<file path="config.mk">
export PLATFORM = ihp-sg13g2
export DESIGN_NAME = dpram_port_initiator
export DESIGN_NICKNAME = d
export VERILOG_FILES = /design/src/rtl/dpram_init_pkg.sv /design/src/rtl/dpram_rsp_fifo.sv /design/src/rtl/dpram_port_initiator.sv
export SDC_FILE = /design/constraint.sdc
export NUM_CORES = 1
export LEC_CHECK = 0
export BUFFER_PORTS_ARGS = -buffer_cell sg13g2_buf_2
export CORE_ASPECT_RATIO = 1.75
export CORE_MARGIN = 20
export CORE_UTILIZATION = 30
export CTS_BUF_LIST = sg13g2_buf_4 sg13g2_buf_8 sg13g2_buf_16
export DETAILED_ROUTE_END_ITERATION = 7
export GPL_ROUTABILITY_DRIVEN = 1
export GPL_TIMING_DRIVEN = 0
export PLACE_DENSITY_LB_ADDON = 0.1
export SLEW_MARGIN = 20
export SYNTH_ARGS = -nofsm -noshare
export SYNTH_HDL_FRONTEND = slang
export SYNTH_SLANG_ARGS = --single-unit
</file>
<file path="constraint.sdc">
create_clock -name clk -period 2.7 [get_ports clk]
set_input_delay 0.54 -clock clk [delete_from_list [all_inputs] [get_ports clk]]
set_output_delay 0.54 -clock clk [all_outputs]
set_load 0.01 [all_outputs]
</file>
<file path="src/rtl/dpram_init_pkg.sv">
// Shared types and default widths for the dual-port RAM burst initiator.
package dpram_init_pkg;

    localparam int unsigned DEF_ADDR_W    = 6;
    localparam int unsigned DEF_DATA_W    = 8;
    localparam int unsigned DEF_LEN_W     = 4;
    localparam int unsigned DEF_RSP_DEPTH = 4;

    typedef enum logic [1:0] {
        IDLE  = 2'd0,
        ISSUE = 2'd1,
        DRAIN = 2'd2
    } state_t;

    typedef struct packed {
        logic [DEF_DATA_W-1:0] data;
        logic                  last;
    } rsp_t;

endpackage

</file>
<file path="src/rtl/dpram_rsp_fifo.sv">
// Small synchronous response FIFO with occupancy count; DEPTH must be a power of two.
module dpram_rsp_fifo #(
    parameter  int unsigned DEPTH = 4,
    parameter  int unsigned W     = 9,
    localparam int unsigned PTR_W = $clog2(DEPTH)
) (
    input  logic             clk,
    input  logic             rst_n,
    input  logic             i_push,
    input  logic [W-1:0]     i_data,
    input  logic             i_pop,
    output logic             o_valid,
    output logic [W-1:0]     o_data,
    output logic [PTR_W:0]   o_count
);

    logic [W-1:0]     r_mem [DEPTH];
    logic [PTR_W-1:0] r_wr_ptr;
    logic [PTR_W-1:0] r_rd_ptr;
    logic [PTR_W:0]   r_count;
    logic             w_pop;

    assign w_pop   = i_pop && (r_count != '0);
    assign o_valid = (r_count != '0);
    assign o_data  = r_mem[r_rd_ptr];
    assign o_count = r_count;

    // Storage is cleared on reset so the head reads zero while empty after reset.
    always_ff @(posedge clk or negedge rst_n) begin
        if (!rst_n) begin
            r_mem    <= '{default: '0};
            r_wr_ptr <= '0;
            r_rd_ptr <= '0;
            r_count  <= '0;
        end else begin
            if (i_push) begin
                r_mem[r_wr_ptr] <= i_data;
                r_wr_ptr        <= r_wr_ptr + PTR_W'(1);
            end
            if (w_pop) begin
                r_rd_ptr <= r_rd_ptr + PTR_W'(1);
            end
            unique case ({i_push, w_pop})
                2'b10:   r_count <= r_count + (PTR_W+1)'(1);
                2'b01:   r_count <= r_count - (PTR_W+1)'(1);
                default: r_count <= r_count;
            endcase
        end
    end

endmodule

</file>
<file path="src/rtl/dpram_port_initiator.sv">
// Burst initiator for one valid/ready port of the 64x8 dual-port RAM:
// issues auto-incrementing beats and returns captured q upstream through a credited FIFO.
module dpram_port_initiator
    import dpram_init_pkg::*;
#(
    parameter int unsigned ADDR_W    = DEF_ADDR_W,
    parameter int unsigned DATA_W    = DEF_DATA_W,
    parameter int unsigned LEN_W     = DEF_LEN_W,
    parameter int unsigned RSP_DEPTH = DEF_RSP_DEPTH
) (
    input  logic              clk,
    input  logic              rst_n,
    input  logic              cmd_valid,
    output logic              cmd_ready,
    input  logic              cmd_we,
    input  logic [ADDR_W-1:0] cmd_addr,
    input  logic [LEN_W-1:0]  cmd_len,
    input  logic [DATA_W-1:0] cmd_data,
    output logic              mem_valid,
    input  logic              mem_ready,
    output logic              mem_we,
    output logic [ADDR_W-1:0] mem_addr,
    output logic [DATA_W-1:0] mem_data,
    input  logic [DATA_W-1:0] mem_q,
    output logic              rsp_valid,
    input  logic              rsp_ready,
    output logic [DATA_W-1:0] rsp_data,
    output logic              rsp_last,
    output logic              busy
);

    localparam int unsigned PTR_W = $clog2(RSP_DEPTH);
    localparam int unsigned CNT_W = PTR_W + 1;
    localparam int unsigned USE_W = CNT_W + 1;
    localparam int unsigned REM_W = LEN_W + 1;
    localparam int unsigned ENT_W = DATA_W + 1;

    state_t            r_state;
    state_t            w_state_nxt;
    logic              r_mem_valid, w_mem_valid_nxt;
    logic              r_mem_we,    w_mem_we_nxt;
    logic [ADDR_W-1:0] r_mem_addr,  w_mem_addr_nxt;
    logic [DATA_W-1:0] r_mem_data,  w_mem_data_nxt;
    logic [REM_W-1:0]  r_remain,    w_remain_nxt;
    logic              r_inflight;
    logic              r_inflight_last;

    logic              w_fire;
    logic              w_pop;
    logic              w_credit_ok;
    logic [USE_W-1:0]  w_used;
    logic              w_fifo_valid;
    logic [ENT_W-1:0]  w_fifo_head;
    logic [CNT_W-1:0]  w_fifo_count;

    assign w_fire = r_mem_valid && mem_ready;
    assign w_pop  = w_fifo_valid && rsp_ready;

    // Occupancy after this edge (FIFO entries plus the beat about to be in flight) gates the next beat.
    assign w_used      = USE_W'(w_fifo_count) + USE_W'(r_inflight) + USE_W'(w_fire) - USE_W'(w_pop);
    assign w_credit_ok = (w_used < USE_W'(RSP_DEPTH));

    always_ff @(posedge clk or negedge rst_n) begin
        if (!rst_n) begin
            r_state <= IDLE;
        end else begin
            r_state <= w_state_nxt;
        end
    end

    always_comb begin
        w_state_nxt     = r_state;
        w_mem_valid_nxt = r_mem_valid;
        w_mem_we_nxt    = r_mem_we;
        w_mem_addr_nxt  = r_mem_addr;
        w_mem_data_nxt  = r_mem_data;
        w_remain_nxt    = r_remain;
        unique case (r_state)
            IDLE: begin
                if (cmd_valid) begin
                    w_state_nxt     = ISSUE;
                    w_mem_valid_nxt = 1'b1;
                    w_mem_we_nxt    = cmd_we;
                    w_mem_addr_nxt  = cmd_addr;
                    w_mem_data_nxt  = cmd_we ? cmd_data : '0;
                    w_remain_nxt    = REM_W'(cmd_len) + REM_W'(1);
                end
            end
            ISSUE: begin
                if (w_fire) begin
                    w_mem_addr_nxt = r_mem_addr + ADDR_W'(1);
                    w_mem_data_nxt = r_mem_we ? (r_mem_data + DATA_W'(1)) : '0;
                    w_remain_nxt   = r_remain - REM_W'(1);
                    if (r_remain == REM_W'(1)) begin
                        w_state_nxt     = DRAIN;
                        w_mem_valid_nxt = 1'b0;
                    end else begin
                        w_mem_valid_nxt = w_credit_ok;
                    end
                end else if (!r_mem_valid) begin
                    w_mem_valid_nxt = w_credit_ok;
                end
            end
            DRAIN: begin
                if (w_pop && w_fifo_head[0]) begin
                    w_state_nxt = IDLE;
                end
            end
            default: begin
                w_state_nxt = IDLE;
            end
        endcase
    end

    // Beat registers and the one-deep in-flight marker that times the q capture.
    always_ff @(posedge clk or negedge rst_n) begin
        if (!rst_n) begin
            r_mem_valid     <= 1'b0;
            r_mem_we        <= 1'b0;
            r_mem_addr      <= '0;
            r_mem_data      <= '0;
            r_remain        <= '0;
            r_inflight      <= 1'b0;
            r_inflight_last <= 1'b0;
        end else begin
            r_mem_valid     <= w_mem_valid_nxt;
            r_mem_we        <= w_mem_we_nxt;
            r_mem_addr      <= w_mem_addr_nxt;
            r_mem_data      <= w_mem_data_nxt;
            r_remain        <= w_remain_nxt;
            r_inflight      <= w_fire;
            r_inflight_last <= (r_remain == REM_W'(1));
        end
    end

    dpram_rsp_fifo #(
        .DEPTH (RSP_DEPTH),
        .W     (ENT_W)
    ) u_rsp_fifo (
        .clk     (clk),
        .rst_n   (rst_n),
        .i_push  (r_inflight),
        .i_data  ({mem_q, r_inflight_last}),
        .i_pop   (rsp_ready),
        .o_valid (w_fifo_valid),
        .o_data  (w_fifo_head),
        .o_count (w_fifo_count)
    );

    assign cmd_ready = (r_state == IDLE);
    assign busy      = (r_state != IDLE);
    assign mem_valid = r_mem_valid;
    assign mem_we    = r_mem_we;
    assign mem_addr  = r_mem_addr;
    assign mem_data  = r_mem_data;
    assign rsp_valid = w_fifo_valid;
    assign rsp_data  = w_fifo_head[ENT_W-1:1];
    assign rsp_last  = w_fifo_head[0];

endmodule

</file>
After elaboration in Yosys (flattened, before gate mapping)
Cells that the tools add are included.
{"block": "op_classes", "bitwise_logic": 2, "addsub": 11, "muxes": 28, "n_reduce_logical": 13, "n_lt_le_gt_ge": 4, "n_eq_ne": 9}
{"cell": "$bwmux 36", "n": 1}
{"cell": "$mux 8", "n": 4}
{"cell": "$mux 9", "n": 3}
{"cell": "$bmux 9 s2", "n": 1}
{"cell": "$demux 9 s2", "n": 1}
{"cell": "$pmux 8 s2", "n": 1}
{"cell": "$mux 6", "n": 2}
{"cell": "$pmux 6 s2", "n": 1}
{"cell": "$mux 5", "n": 2}
{"cell": "$pmux 5 s2", "n": 1}
{"cell": "$add 8x1->8 const B", "n": 1}
{"cell": "$mux 2", "n": 4}
{"cell": "$ne 2x2->1 const B", "n": 4}
{"cell": "$add 6x1->6 const B", "n": 1}
{"cell": "$ge 3x3->1 const B", "n": 2}
{"cell": "$not 2->3", "n": 2}
{"cell": "$pmux 2 s3", "n": 1}
{"cell": "$pmux 3 s2", "n": 1}
{"cell": "$reduce_bool 2->1", "n": 3}
{"cell": "$add 4x1->5 const B", "n": 1}
{"cell": "$eq 5x1->1 const B", "n": 1}
{"cell": "$sub 5x1->5 const B", "n": 1}
{"cell": "$add 2x1->2 const B", "n": 2}
{"cell": "$add 3x1->4", "n": 1}
{"cell": "other kinds (16)", "n": 25}
{"block": "word_totals", "elab_cells": 82, "out_inout_bits": 28, "ff_bits": 68, "inputBits": 32}

Logic depth before layout (Yosys ltp)
Gate-level depths: netlist of run 1.
{"block": "depth", "depth_word": 7, "depth_mapped": 6, "depth_no_buf": 5}

Modules after synthesis
Synthesis of run 1 repeated with hierarchy kept, for this count alone.
{"block": "unflattened", "hier_cells": 313, "area_unflattened_um2": 6411.8}
{"module": "dpram_rsp_fifo", "cells_each": 124, "n_inst": 1, "seq_area_each_um2": 2106.5, "area_each_um2": 3554.4}
{"module": "dpram_port_initiator", "cells_each": 189, "n_inst": 1, "seq_area_each_um2": 1224.7, "area_each_um2": 2857.4}

Worst setup path after synthesis of run 1
No wires, ideal clock.
{"block": "synth_path", "kind": "input -> register", "from": "input port mem_ready", "to": "register r_remain[1]", "t_arrival_ns": 1.105, "t_required_ns": 2.583, "n_path_buf": 2, "setup_time_ns": 0.117, "path_stages": 6, "slack_ns": 1.479, "cell_sequence": "nand3_1 -> a21o_1 -> buf_4 -> buf_4 -> nor3_1 -> a21o_1"}
{"block": "synth_between", "elab_chain_len": 3}
{"item": "start: declaration", "line_no": "dpram_port_initiator.sv:20", "rtl": "input logic mem_ready,"}
{"item": "$logic_and 1x1->1", "line_no": "dpram_port_initiator.sv:56", "rtl": "assign w_fire = r_mem_valid && mem_ready;"}
{"item": "$ne 2x2->1 (no source line)"}
{"item": "$reduce_and 3->1 (no source line)"}
{"item": "end signal: assignment", "line_no": "dpram_port_initiator.sv:130", "rtl": "r_remain <= w_remain_nxt;"}
{"item": "end: declaration", "line_no": "dpram_port_initiator.sv:44", "rtl": "logic [REM_W-1:0] r_remain, w_remain_nxt;"}
No other way between the ends.
A chain may end at the register's enable or synchronous reset.

Worst setup path after layout of run 1
{"block": "layout_path", "from": "register u_rsp_fifo.r_rd_ptr[0]", "to": "output port rsp_data[6]"}
{"block": "layout_between", "elab_chain_len": 4}
{"item": "start: declaration", "line_no": "dpram_rsp_fifo.sv:19", "rtl": "logic [PTR_W-1:0] r_rd_ptr;"}
{"item": "start signal: assignment", "line_no": "dpram_rsp_fifo.sv:41", "rtl": "r_rd_ptr <= r_rd_ptr + PTR_W'(1);"}
{"item": "$not 2->3 (not written as such)", "line_no": "dpram_rsp_fifo.sv:25", "rtl": "assign o_data = r_mem[r_rd_ptr];"}
{"item": "$bmux 9 s2", "line_no": "dpram_rsp_fifo.sv:25"}
{"item": "$mux 9 (not written as such) (2 in a row)", "line_no": "dpram_rsp_fifo.sv:25"}
{"item": "end: declaration", "line_no": "dpram_port_initiator.sv:27", "rtl": "output logic [DATA_W-1:0] rsp_data,"}
No other way between the ends. The select of a mux whose other input is x is not followed.

==> impl_metrics.py, run 1 <==
metrics = {
    "clock_tree": {
        "clock_tree.htree_level_count": 4,
        "clk_path_buf_depth": 2,
        "clock_sinks": 68,
        "clockRootBuffer": "sg13g2_buf_8",
        "ctsResizeCount": 0,
        "post_cts_setup_buffers": 0,
        "tritoncts": "done",
        "cts_buffers": 17,
        "post_cts_hold_buffer_count": 0,
        "clk_pin_slew_ns": 0.03,
        "clkLatencyLatePin_ns": 0.29,
    },
    "routing": {
        "avgRoutedWirePerCell_um": 32.0,
        "routedLengthmetal2_um": 7720,
        "initialDrtViolationCount": 97,
        "first_pass_iters": 4,
        "detail-route-antenna-nets": 0,
        "routed.top_layer": "Metal4",
        "metal3RoutedLength_um": 5460,
        "metal4_length_um": 98,
        "detailroute.via_count": 2612,
        "wl_um": 13300,
        "detail_route.vias_per_cell": 6.29,
        "route.detailed.drc": 0,
    },
    "layout": {
        "final_cell_mix": "sg13g2_dfrbpq_1, sg13g2_buf_2, sg13g2_mux2_1, sg13g2_o21ai_1, sg13g2_buf_1",
        "antenna-diode-count": 0,
        "layout-area-overhead-vs-synth_pct": 25.0,
        "final_util_pct": 38.4,
        "final_common_cell": "sg13g2_dfrbpq_1",
        "finish.net_count": 437,
        "layout_cell_share_with_drive_strength_beyond_1_pct": 21.7,
        "n_fill_cell": 1246,
        "post-route-cell-area_um2": 7650,
        "multiInputGateArea_um2": 2550,
        "layout.area.seq_um2": 3330,
    },
    "die": {
        "core-area_um2": 19900,
        "effective_utilization_at_floorplan_pct": 30.7,
        "rows": 49,
        "die_width_um": 148,
        "well_tap_count": 0,
        "die_height_um": 229,
        "die_area_um2": 33900,
        "io_pins": 60,
    },
    "worst_setup_path": {
        "crit_path_end_kind": "output pin",
        "largest_stage_delay_worst_path_ns": 0.35,
        "critPathMaxFanout": 8,
        "critical_path.cell_chain": "buf_2 -> buf_1 -> mux4_1 -> buf_2",
        "worstPathArrival_ns": 1.43,
        "worst_path_most_repeated_cell": "sg13g2_buf_2",
        "startpoint_type": "flip-flop",
        "required_ns": 2.16,
        "criticalPathCategory": "reg -> out",
        "slowest_stage": "sg13g2_buf_1",
    },
    "logic_synthesis": {
        "multiplexer_share_of_the_synthesized_area_pct": 16.9,
        "ys_seq_elements": 68,
        "post_synth.cell_area_avg_um2": 20.3,
        "syn-instance-count": 302,
        "synthXorXnorAreaFrac_pct": 1.90,
        "netlist_area_um2": 6120,
        "unique_masters_post_synth": 31,
        "synth-warning-count": 1,
        "synth_area_leaders": "sg13g2_dfrbpq_1, sg13g2_mux2_1, sg13g2_mux4_1",
        "post-synth-top-area-fraction_pct": 54.4,
        "ys_seq_area_share_pct": 54.4,
        "yosys.area_share.simple_pct": 11.4,
        "ys_dominant_reg_cell": "sg13g2_dfrbpq_1",
        "synth_largest_area_cell": "sg13g2_dfrbpq_1",
        "synth_compound_gate_area_share_pct": 11.5,
        "dominant_combinational_cell_family_by_area_after_synthesis": "multiplexers",
        "syn_nets": 334,
    },
    "global_routing": {
        "gr_overflow_total": 0,
        "initial_antenna_violation_count": 0,
        "grt_max_degree": 17,
        "via_count_of_the_first_global_routing_pass": 2821,
        "grt_pass1_wl_um": 19900,
        "grt_use_total_pct": 5.55,
    },
    "sta": {
        "drv_slew": 0,
        "setup_total_negative_slack_ns": 0,
        "finalCritPeriodShare_pct": 73.0,
        "worst_pin_slew_ns": 0.401,
        "rsz0062_at_grt": "false",
        "clock_skew_ns": 0.00425,
        "max_freq_mhz": 507,
        "finalHoldViolations": 0,
        "setup_viol_count_final": 0,
        "period_needed_ns": 1.97,
        "max-slew-margin-rel_pct": 84.0,
        "fanout_violations": 1,
    },
    "pwr": {
        "irDropWorstVdd_uv": 9330,
        "total_leakage_power_nw": 818,
        "cellPowerDensity_nw_per_um2": 662,
        "power.total_mw": 5.06,
    },
    "placement": {
        "hpwlAfterDp_um": 10200,
        "total_cell_area_at_the_placement_stage_um2": 6840,
        "place_congestion": 0.529,
        "port-buffer-count": 59,
    },
    "outcome": {
        "failed_checks": "max-fanout violations",
        "result_of_the_run": "finished with violations",
    },
    "run": {
        "timing.max_cap.violations": 0,
    },
    "min_path": {
        "min-delay-path-class": "reg -> reg",
    },
}
kinds of logic (layout without fill, tap and decap cells):
family | after synthesis | count (layout)
DFF | 68 | 68
muxes | 47 | 47
buffers and inverters | 29 | 142
xor gates and xnor gates | 8 | 8
AOI/OAI and AO/OA | 72 | 72
and+or+nand+nor | 78 | 78
registers in the layout (all words and copies together) (netlist names):
signal and count:
u_rsp_fifo.r_wr_ptr 2, u_rsp_fifo.r_mem 36, mem_data 8, mem_we 1, r_remain 5, r_state 2, u_rsp_fifo.r_rd_ptr 2, mem_addr 6
mem_valid 1, r_inflight 1, r_inflight_last 1, u_rsp_fifo.o_count 3
report_power, final:
part           total [mW]  switching [mW]  internal (mW)
clock network        1.27           0.368          0.898
logic                1.52           0.727          0.797
registers            2.27           0.241           2.03
total                5.06            1.34           3.73
synthesized netlist by cell type (4+ instances only):
library cell,number
sg13g2_a22oi_1,6
sg13g2_nor3_1,9
sg13g2_and2_1,9
sg13g2_buf_4,4
sg13g2_o21ai_1,34
sg13g2_buf_2,6
sg13g2_nand3_1,9
sg13g2_dfrbpq_1,68
sg13g2_xnor2_1,6
sg13g2_mux2_1,38
sg13g2_buf_1,5
sg13g2_mux4_1,9
sg13g2_a21o_1,6
sg13g2_a21oi_1,23
sg13g2_nor2_1,13
sg13g2_nand2_1,16
sg13g2_inv_1,13
sg13g2_nor2b_1,4
final timing paths:
path / slack [ns] / from / endpoint / cells after the start
setup / recovery: 0.73 / u_rsp_fifo.r_rd_ptr[0] / rsp_data[6] / 4
hold / removal: 0.30 / mem_addr[3] / mem_addr[3] / 2
setup reg to reg: 1.27 / r_state[0] / mem_addr[4] / 8
hold reg to reg: 0.30 / mem_addr[3] / mem_addr[3] / 2
max in group asynchronous: 1.57 / rst_n / r_inflight / 4
min in group asynchronous: 0.73 / rst_n / u_rsp_fifo.r_mem[5] / 3
stage by stage:
stage	instances	setup slack [ns]	hold slack, ns
4_1_cts	415	0.674	0.306
6_report	415	0.729	0.298
3_5_place_dp	386	1.00	0.297
2_1_floorplan	302	1.48	0.277
5_1_grt	415	0.645	0.315
3_3_place_gp	361	0.963	0.288
cell type report:
cell class,instances,area share (%)
Sequential cell,68,43.5
Multi-Input combinational cell,205,33.3
Clock buffer,17,9.79
Timing Repair Buffer,84,9.36
Buffer,16,2.25
Inverter,13,0.925
Clock inverter,12,0.853
metal layers:
| metal | up-vias | global-route usage [%] |
|---|---|---|
| Metal1 | 1371 | - |
| Metal2 | 1211 | 15.0 |
| Metal3 | 30 | 8.07 |
| Metal4 | 0 | 0 |
| Metal5 | - | 0 |
critical path, delay by kind of cell (launching register included):
kind / cells / cell delay [ns]
muxes: 1 / 0.35
buffers and inverters: 3 / 0.59
DFF: 1 / 0.20
No activity file was read; power rests on OpenSTA's default activity.
==> run 2: changes to the inputs <==
==> constraint.sdc (replaced) <==
create_clock -name clk -period 1.7 [get_ports clk]
set_input_delay 0.34 -clock clk [delete_from_list [all_inputs] [get_ports clk]]
set_output_delay 0.34 -clock clk [all_outputs]
set_load 0.01 [all_outputs]
==> impl_metrics.py, run 2 (synthesized netlist as in run 1, its figures left out) <==
metrics = {
    "sta": {
        "clock_skew_ns": 0.00426,
        "period_needed_ns": 1.61,
        "finalCritPeriodShare_pct": 94.7,
        "setup_viol_count_final": 0,
        "drv_slew": 0,
        "fanout_violations": 1,
        "fin_worst_hold_slack_ns": 0.246,
        "max-slew-margin-rel_pct": 87.0,
        "setup_total_negative_slack_ns": 0,
        "max_freq_mhz": 621,
        "finalHoldViolations": 0,
        "worst_pin_slew_ns": 0.327,
        "rsz0062_at_grt": "false",
    },
    "layout": {
        "finish.net_count": 437,
        "layout_cell_share_with_drive_strength_beyond_1_pct": 21.9,
        "final_cell_mix": "sg13g2_dfrbpq_1, sg13g2_buf_2, sg13g2_mux2_1, sg13g2_o21ai_1, sg13g2_buf_1",
        "layout-area-overhead-vs-synth_pct": 25.0,
        "n_fill_cell": 1246,
        "max_flop_register": "u_rsp_fifo.r_mem",
        "final_common_cell": "sg13g2_dfrbpq_1",
        "antenna-diode-count": 0,
        "largest_register_ff_count": 36,
    },
    "pwr": {
        "power_switching_mw": 2.12,
        "switching_share_pct": 26.4,
        "share_seq_of_total_power_pct": 44.9,
        "cellInternalPower_mw": 5.92,
        "clock_power_share_pct": 25.0,
        "irDropWorstVdd_uv": 14800,
        "pwr-share-comb_pct": 30.1,
        "total_leakage_power_nw": 818,
        "cellPowerDensity_nw_per_um2": 1050,
    },
    "outcome": {
        "result_of_the_run": "finished with violations",
        "failed_checks": "max-fanout violations",
    },
    "worst_setup_path": {
        "slowest_stage": "sg13g2_mux4_1",
        "critPathMaxFanout": 8,
        "crit_path_end_kind": "output pin",
        "worstReg2RegStart": "r_state[0]",
        "worstPathArrival_ns": 1.27,
        "cp-startpoint": "u_rsp_fifo.r_rd_ptr[0]",
        "startpoint_type": "flip-flop",
        "reg2reg_end": "mem_addr[4]",
        "criticalPathCategory": "reg -> out",
        "required_ns": 1.36,
        "worst_path_most_repeated_cell": "sg13g2_buf_2",
        "r2r_cells": 8,
        "reg2reg_setup_slack_ns": 0.27,
        "critical_path.endpoint": "rsp_data[6]",
        "largest_stage_delay_worst_path_ns": 0.30,
        "critical_path.cell_chain": "buf_2 -> buf_2 -> mux4_1 -> buf_2",
    },
    "global_routing": {
        "grt_use_total_pct": 5.55,
        "grt_max_degree": 17,
        "initial_antenna_violation_count": 0,
        "via_count_of_the_first_global_routing_pass": 2824,
        "gr_overflow_total": 0,
        "grt_pass1_wl_um": 19900,
    },
    "die": {
        "die_area_um2": 33900,
        "die_width_um": 148,
        "core-area_um2": 19900,
        "well_tap_count": 0,
        "die_height_um": 229,
        "effective_utilization_at_floorplan_pct": 30.7,
        "rows": 49,
        "io_pins": 60,
    },
    "routing": {
        "detail-route-antenna-nets": 0,
        "metal4_length_um": 118,
        "detail_route.vias_per_cell": 6.33,
        "route.detailed.drc": 0,
        "initialDrtViolationCount": 91,
        "first_pass_iters": 4,
        "metal3RoutedLength_um": 5470,
        "wl_um": 13300,
        "detailroute.via_count": 2625,
        "avgRoutedWirePerCell_um": 32.0,
        "routedLengthmetal2_um": 7690,
    },
    "clock_tree": {
        "clk_path_buf_depth": 2,
        "post_cts_setup_buffers": 0,
        "ctsResizeCount": 1,
        "clockRootBuffer": "sg13g2_buf_8",
        "clkLatencyLatePin_ns": 0.29,
        "cts_buffers": 17,
        "post_cts_hold_buffer_count": 0,
        "clock_sinks": 68,
        "clk_pin_slew_ns": 0.03,
        "clock_tree.htree_level_count": 4,
        "tritoncts": "done",
    },
    "placement": {
        "place_congestion": 0.529,
        "port-buffer-count": 59,
        "hpwlAfterDp_um": 10200,
    },
    "min_path": {
        "min-delay-path-class": "in -> reg",
    },
    "run": {
        "timing.max_cap.violations": 0,
    },
}
-- run 2: cell count changes in the layout (fill, tap and decap cells not counted) --
cell | previous run | this run
sg13g2_buf_1 | 30 | 29
sg13g2_buf_2 | 65 | 66
-- run 2: layer usage --
metal   global-route usage, %  part of all wire [%]  vias up
Metal5                      0                     0        -
Metal4                      0                  0.89        0
Metal3                   8.07                    41       28
Metal2                   15.0                    58     1226
Metal1                      -                     -     1371
-- run 2: worst min path at each step --
stage                           start                endpoint  slack (ns)  cells after the start
2_1_floorplan  u_rsp_fifo.r_wr_ptr[0]  u_rsp_fifo.r_wr_ptr[0]        0.28                      1
3_3_place_gp              mem_addr[3]             mem_addr[3]        0.29                      2
3_5_place_dp              mem_addr[3]             mem_addr[3]        0.30                      2
4_1_cts                        cmd_we                  mem_we        0.23                      2
5_1_grt                        cmd_we                  mem_we        0.22                      2
6_report                       cmd_we                  mem_we        0.25                      2
-- run 2: power by group through the flow --
stage / Combinational [mW] / Clock [mW] / Sequential [mW]
detailed placement: 2.45 / 0 / 3.63
floorplan: 1.59 / 0 / 3.54
global placement: 2.32 / 0 / 3.63
CTS: 2.46 / 2.05 / 3.62
global route: 2.66 / 2.11 / 3.68
finish: 2.42 / 2.01 / 3.61
-- run 2: critical path: cells and delay by family, from the launching register on --
family / cells / cell delay (ns)
mux: 1 / 0.30
flops: 1 / 0.20
buf+inv: 3 / 0.48
-- run 2: metrics by stage --
| stage | setup slack [ns] | instances | power (mW) | area (um^2) | util [%] |
|---|---|---|---|---|---|
| global route | 0.0225 | 415 | 8.46 | 7650 | 38.4 |
| detailed placement | 0.203 | 386 | 6.08 | 6840 | 34.3 |
| floorplan | 0.679 | 302 | 5.14 | 6120 | - |
| global placement | 0.163 | 361 | 5.95 | 6660 | 33.4 |
| CTS | 0.0495 | 415 | 8.13 | 7650 | 38.4 |
| finish | 0.0896 | 415 | 8.04 | 7650 | 38.4 |
-- run 2: final cells by class --
type | count | area, um^2 | share of cell area [%]
flip-flops and latches | 68 | 3330 | 43.5
clock inverters | 12 | 65.3 | 0.853
repair buffers | 84 | 719 | 9.39
clock buffers | 17 | 749 | 9.79
multi-input cells | 205 | 2550 | 33.3
inverters | 13 | 70.8 | 0.924
plain buffers | 16 | 172 | 2.25
==> run 3: changes to the inputs <==
--- a/config.mk
+++ b/config.mk
@@ -14,6 +14,7 @@
 export GPL_ROUTABILITY_DRIVEN = 1
 export GPL_TIMING_DRIVEN = 0
 export PLACE_DENSITY_LB_ADDON = 0.1
+export REMOVE_ABC_BUFFERS = 1
 export SLEW_MARGIN = 20
 export SYNTH_ARGS = -nofsm -noshare
 export SYNTH_HDL_FRONTEND = slang
==> impl_metrics.py, run 3 (synthesized netlist as in run 1, its figures left out) <==
metrics = {
    "outcome": {
        "result_of_the_run": "finished with violations",
        "failed_checks": "max-fanout violations",
    },
    "pwr": {
        "cellPowerDensity_nw_per_um2": 1050,
        "total_leakage_power_nw": 824,
        "irDropWorstVdd_uv": 10600,
    },
    "sta": {
        "period_needed_ns": 1.60,
        "finalCritPeriodShare_pct": 94.1,
        "setup_total_negative_slack_ns": 0,
        "fanout_violations": 1,
        "max-slew-margin-rel_pct": 86.6,
        "max_freq_mhz": 625,
        "clock_skew_ns": 0.00465,
        "finalHoldViolations": 0,
        "rsz0062_at_grt": "false",
        "worst_pin_slew_ns": 0.336,
        "drv_slew": 0,
        "setup_viol_count_final": 0,
    },
    "min_path": {
        "min-delay-path-class": "in -> reg",
    },
    "worst_setup_path": {
        "startpoint_type": "flip-flop",
        "required_ns": 1.36,
        "criticalPathCategory": "reg -> out",
        "worstPathArrival_ns": 1.26,
        "crit_path_end_kind": "output pin",
        "critPathMaxFanout": 8,
    },
    "global_routing": {
        "grt_busiest_layer": "Metal2",
        "grt.metal4_usage_pct": 0,
        "grt_max_degree": 17,
        "initial_antenna_violation_count": 0,
        "globalRoutemetal2Util_pct": 14.1,
        "gr_overflow_total": 0,
        "grt_use_total_pct": 5.55,
        "grt_pass1_wl_um": 19700,
        "via_count_of_the_first_global_routing_pass": 2790,
        "grt_use_metal3_pct": 8.75,
    },
    "layout": {
        "final_util_pct": 37.8,
        "layout.cells.non_filler": 405,
        "n_fill_cell": 1248,
        "antenna-diode-count": 0,
        "layout_cell_share_with_drive_strength_beyond_1_pct": 19.8,
        "final_cell_mix": "sg13g2_dfrbpq_1, sg13g2_buf_2, sg13g2_mux2_1, sg13g2_o21ai_1, sg13g2_buf_1",
        "max_flop_register": "u_rsp_fifo.r_mem",
        "largest_register_ff_count": 36,
        "finish.net_count": 427,
        "final_common_cell": "sg13g2_dfrbpq_1",
        "layout-area-overhead-vs-synth_pct": 22.9,
    },
    "die": {
        "die_area_um2": 33900,
        "die_height_um": 229,
        "well_tap_count": 0,
        "die_width_um": 148,
        "rows": 49,
        "effective_utilization_at_floorplan_pct": 30.7,
        "core-area_um2": 19900,
        "io_pins": 60,
    },
    "placement": {
        "hpwlAfterDp_um": 10100,
        "port-buffer-count": 59,
        "place_congestion": 0.525,
        "place.detailed.instances": 376,
    },
    "routing": {
        "initialDrtViolationCount": 91,
        "detailroute.via_count": 2540,
        "detail_route.vias_per_cell": 6.27,
        "route.detailed.drc": 0,
        "avgRoutedWirePerCell_um": 32.2,
        "wl_um": 13100,
        "metal3RoutedLength_um": 5870,
        "first_pass_iters": 4,
        "routedLengthmetal2_um": 7040,
        "detail-route-antenna-nets": 0,
        "metal4_length_um": 148,
    },
    "clock_tree": {
        "clkLatencyLatePin_ns": 0.29,
        "clk_pin_slew_ns": 0.03,
        "post_cts_setup_buffers": 0,
        "post_cts_hold_buffer_count": 0,
        "cts_buffers": 17,
        "clock_tree.htree_level_count": 4,
        "clock_sinks": 68,
        "clk_path_buf_depth": 2,
        "tritoncts": "done",
        "clockRootBuffer": "sg13g2_buf_8",
    },
    "run": {
        "timing.max_cap.violations": 0,
    },
}
## run 3: cell count changes in the layout (fill, tap and decap cells not counted)
cell,before,now
sg13g2_buf_2,66,60
sg13g2_buf_4,4,0
sg13g2_buf_1,29,30
sg13g2_buf_8,2,1
## run 3: repair_timing
item | 4_1_cts | 5_1_grt
hold endpoints to repair | 0 | 0
setup endpoints to repair | 6 | 0
resized for setup | 1 | 0
## run 3: power by group
part	switching, mW	internal [mW]	total, mW
logic	1.08	1.16	2.24
registers	0.406	3.23	3.63
clock network	0.590	1.43	2.02
## run 3: worst max-delay path, stage by stage (launching register included)
cell	delay, ns
sg13g2_dfrbpq_1	0.30
sg13g2_buf_2	0.27
sg13g2_mux4_1	0.30
sg13g2_buf_2	0.10
## run 3: routing by layer
metal / vias to the layer above / share of wire (%)
Metal2: 1180 / 54
Metal1: 1344 / -
Metal4: 0 / 1.1
Metal3: 16 / 45
Metal5: - / 0
## run 3: through the flow
stage,hold WS (ns),worst slack (ns),instance area [um^2],total power [mW]
global route,0.233,0.00714,7530,8.32
CTS,0.231,0.0637,7530,7.97
detailed placement,0.291,0.228,6710,5.92
floorplan,0.277,0.527,5950,5.00
global placement,0.287,0.0760,6480,5.80
finish,0.251,0.0998,7530,7.89
## run 3: path summary, 6_finish.rpt
| kind | start | endpoint | slack (ns) | cells past startpoint |
|---|---|---|---|---|
| max | u_rsp_fifo.r_rd_ptr[0] | rsp_last | 0.1 | 3 |
| min | cmd_we | mem_we | 0.25 | 2 |
| max reg2reg | r_state[0] | mem_data[0] | 0.22 | 7 |
| min reg2reg | u_rsp_fifo.r_wr_ptr[0] | u_rsp_fifo.r_wr_ptr[0] | 0.30 | 1 |
| max in group asynchronous | rst_n | u_rsp_fifo.r_mem[28] | 0.83 | 4 |
| min in group asynchronous | rst_n | r_remain[2] | 0.49 | 3 |
## run 3: cell type report
type / count / area [um^2] / area share [%]
Timing Repair Buffer: 90 / 762 / 10.1
Sequential cell: 68 / 3330 / 44.3
Clock buffer: 17 / 749 / 9.96
Multi-Input combinational cell: 205 / 2550 / 33.8
Inverter: 13 / 70.8 / 0.940
Clock inverter: 12 / 65.3 / 0.868
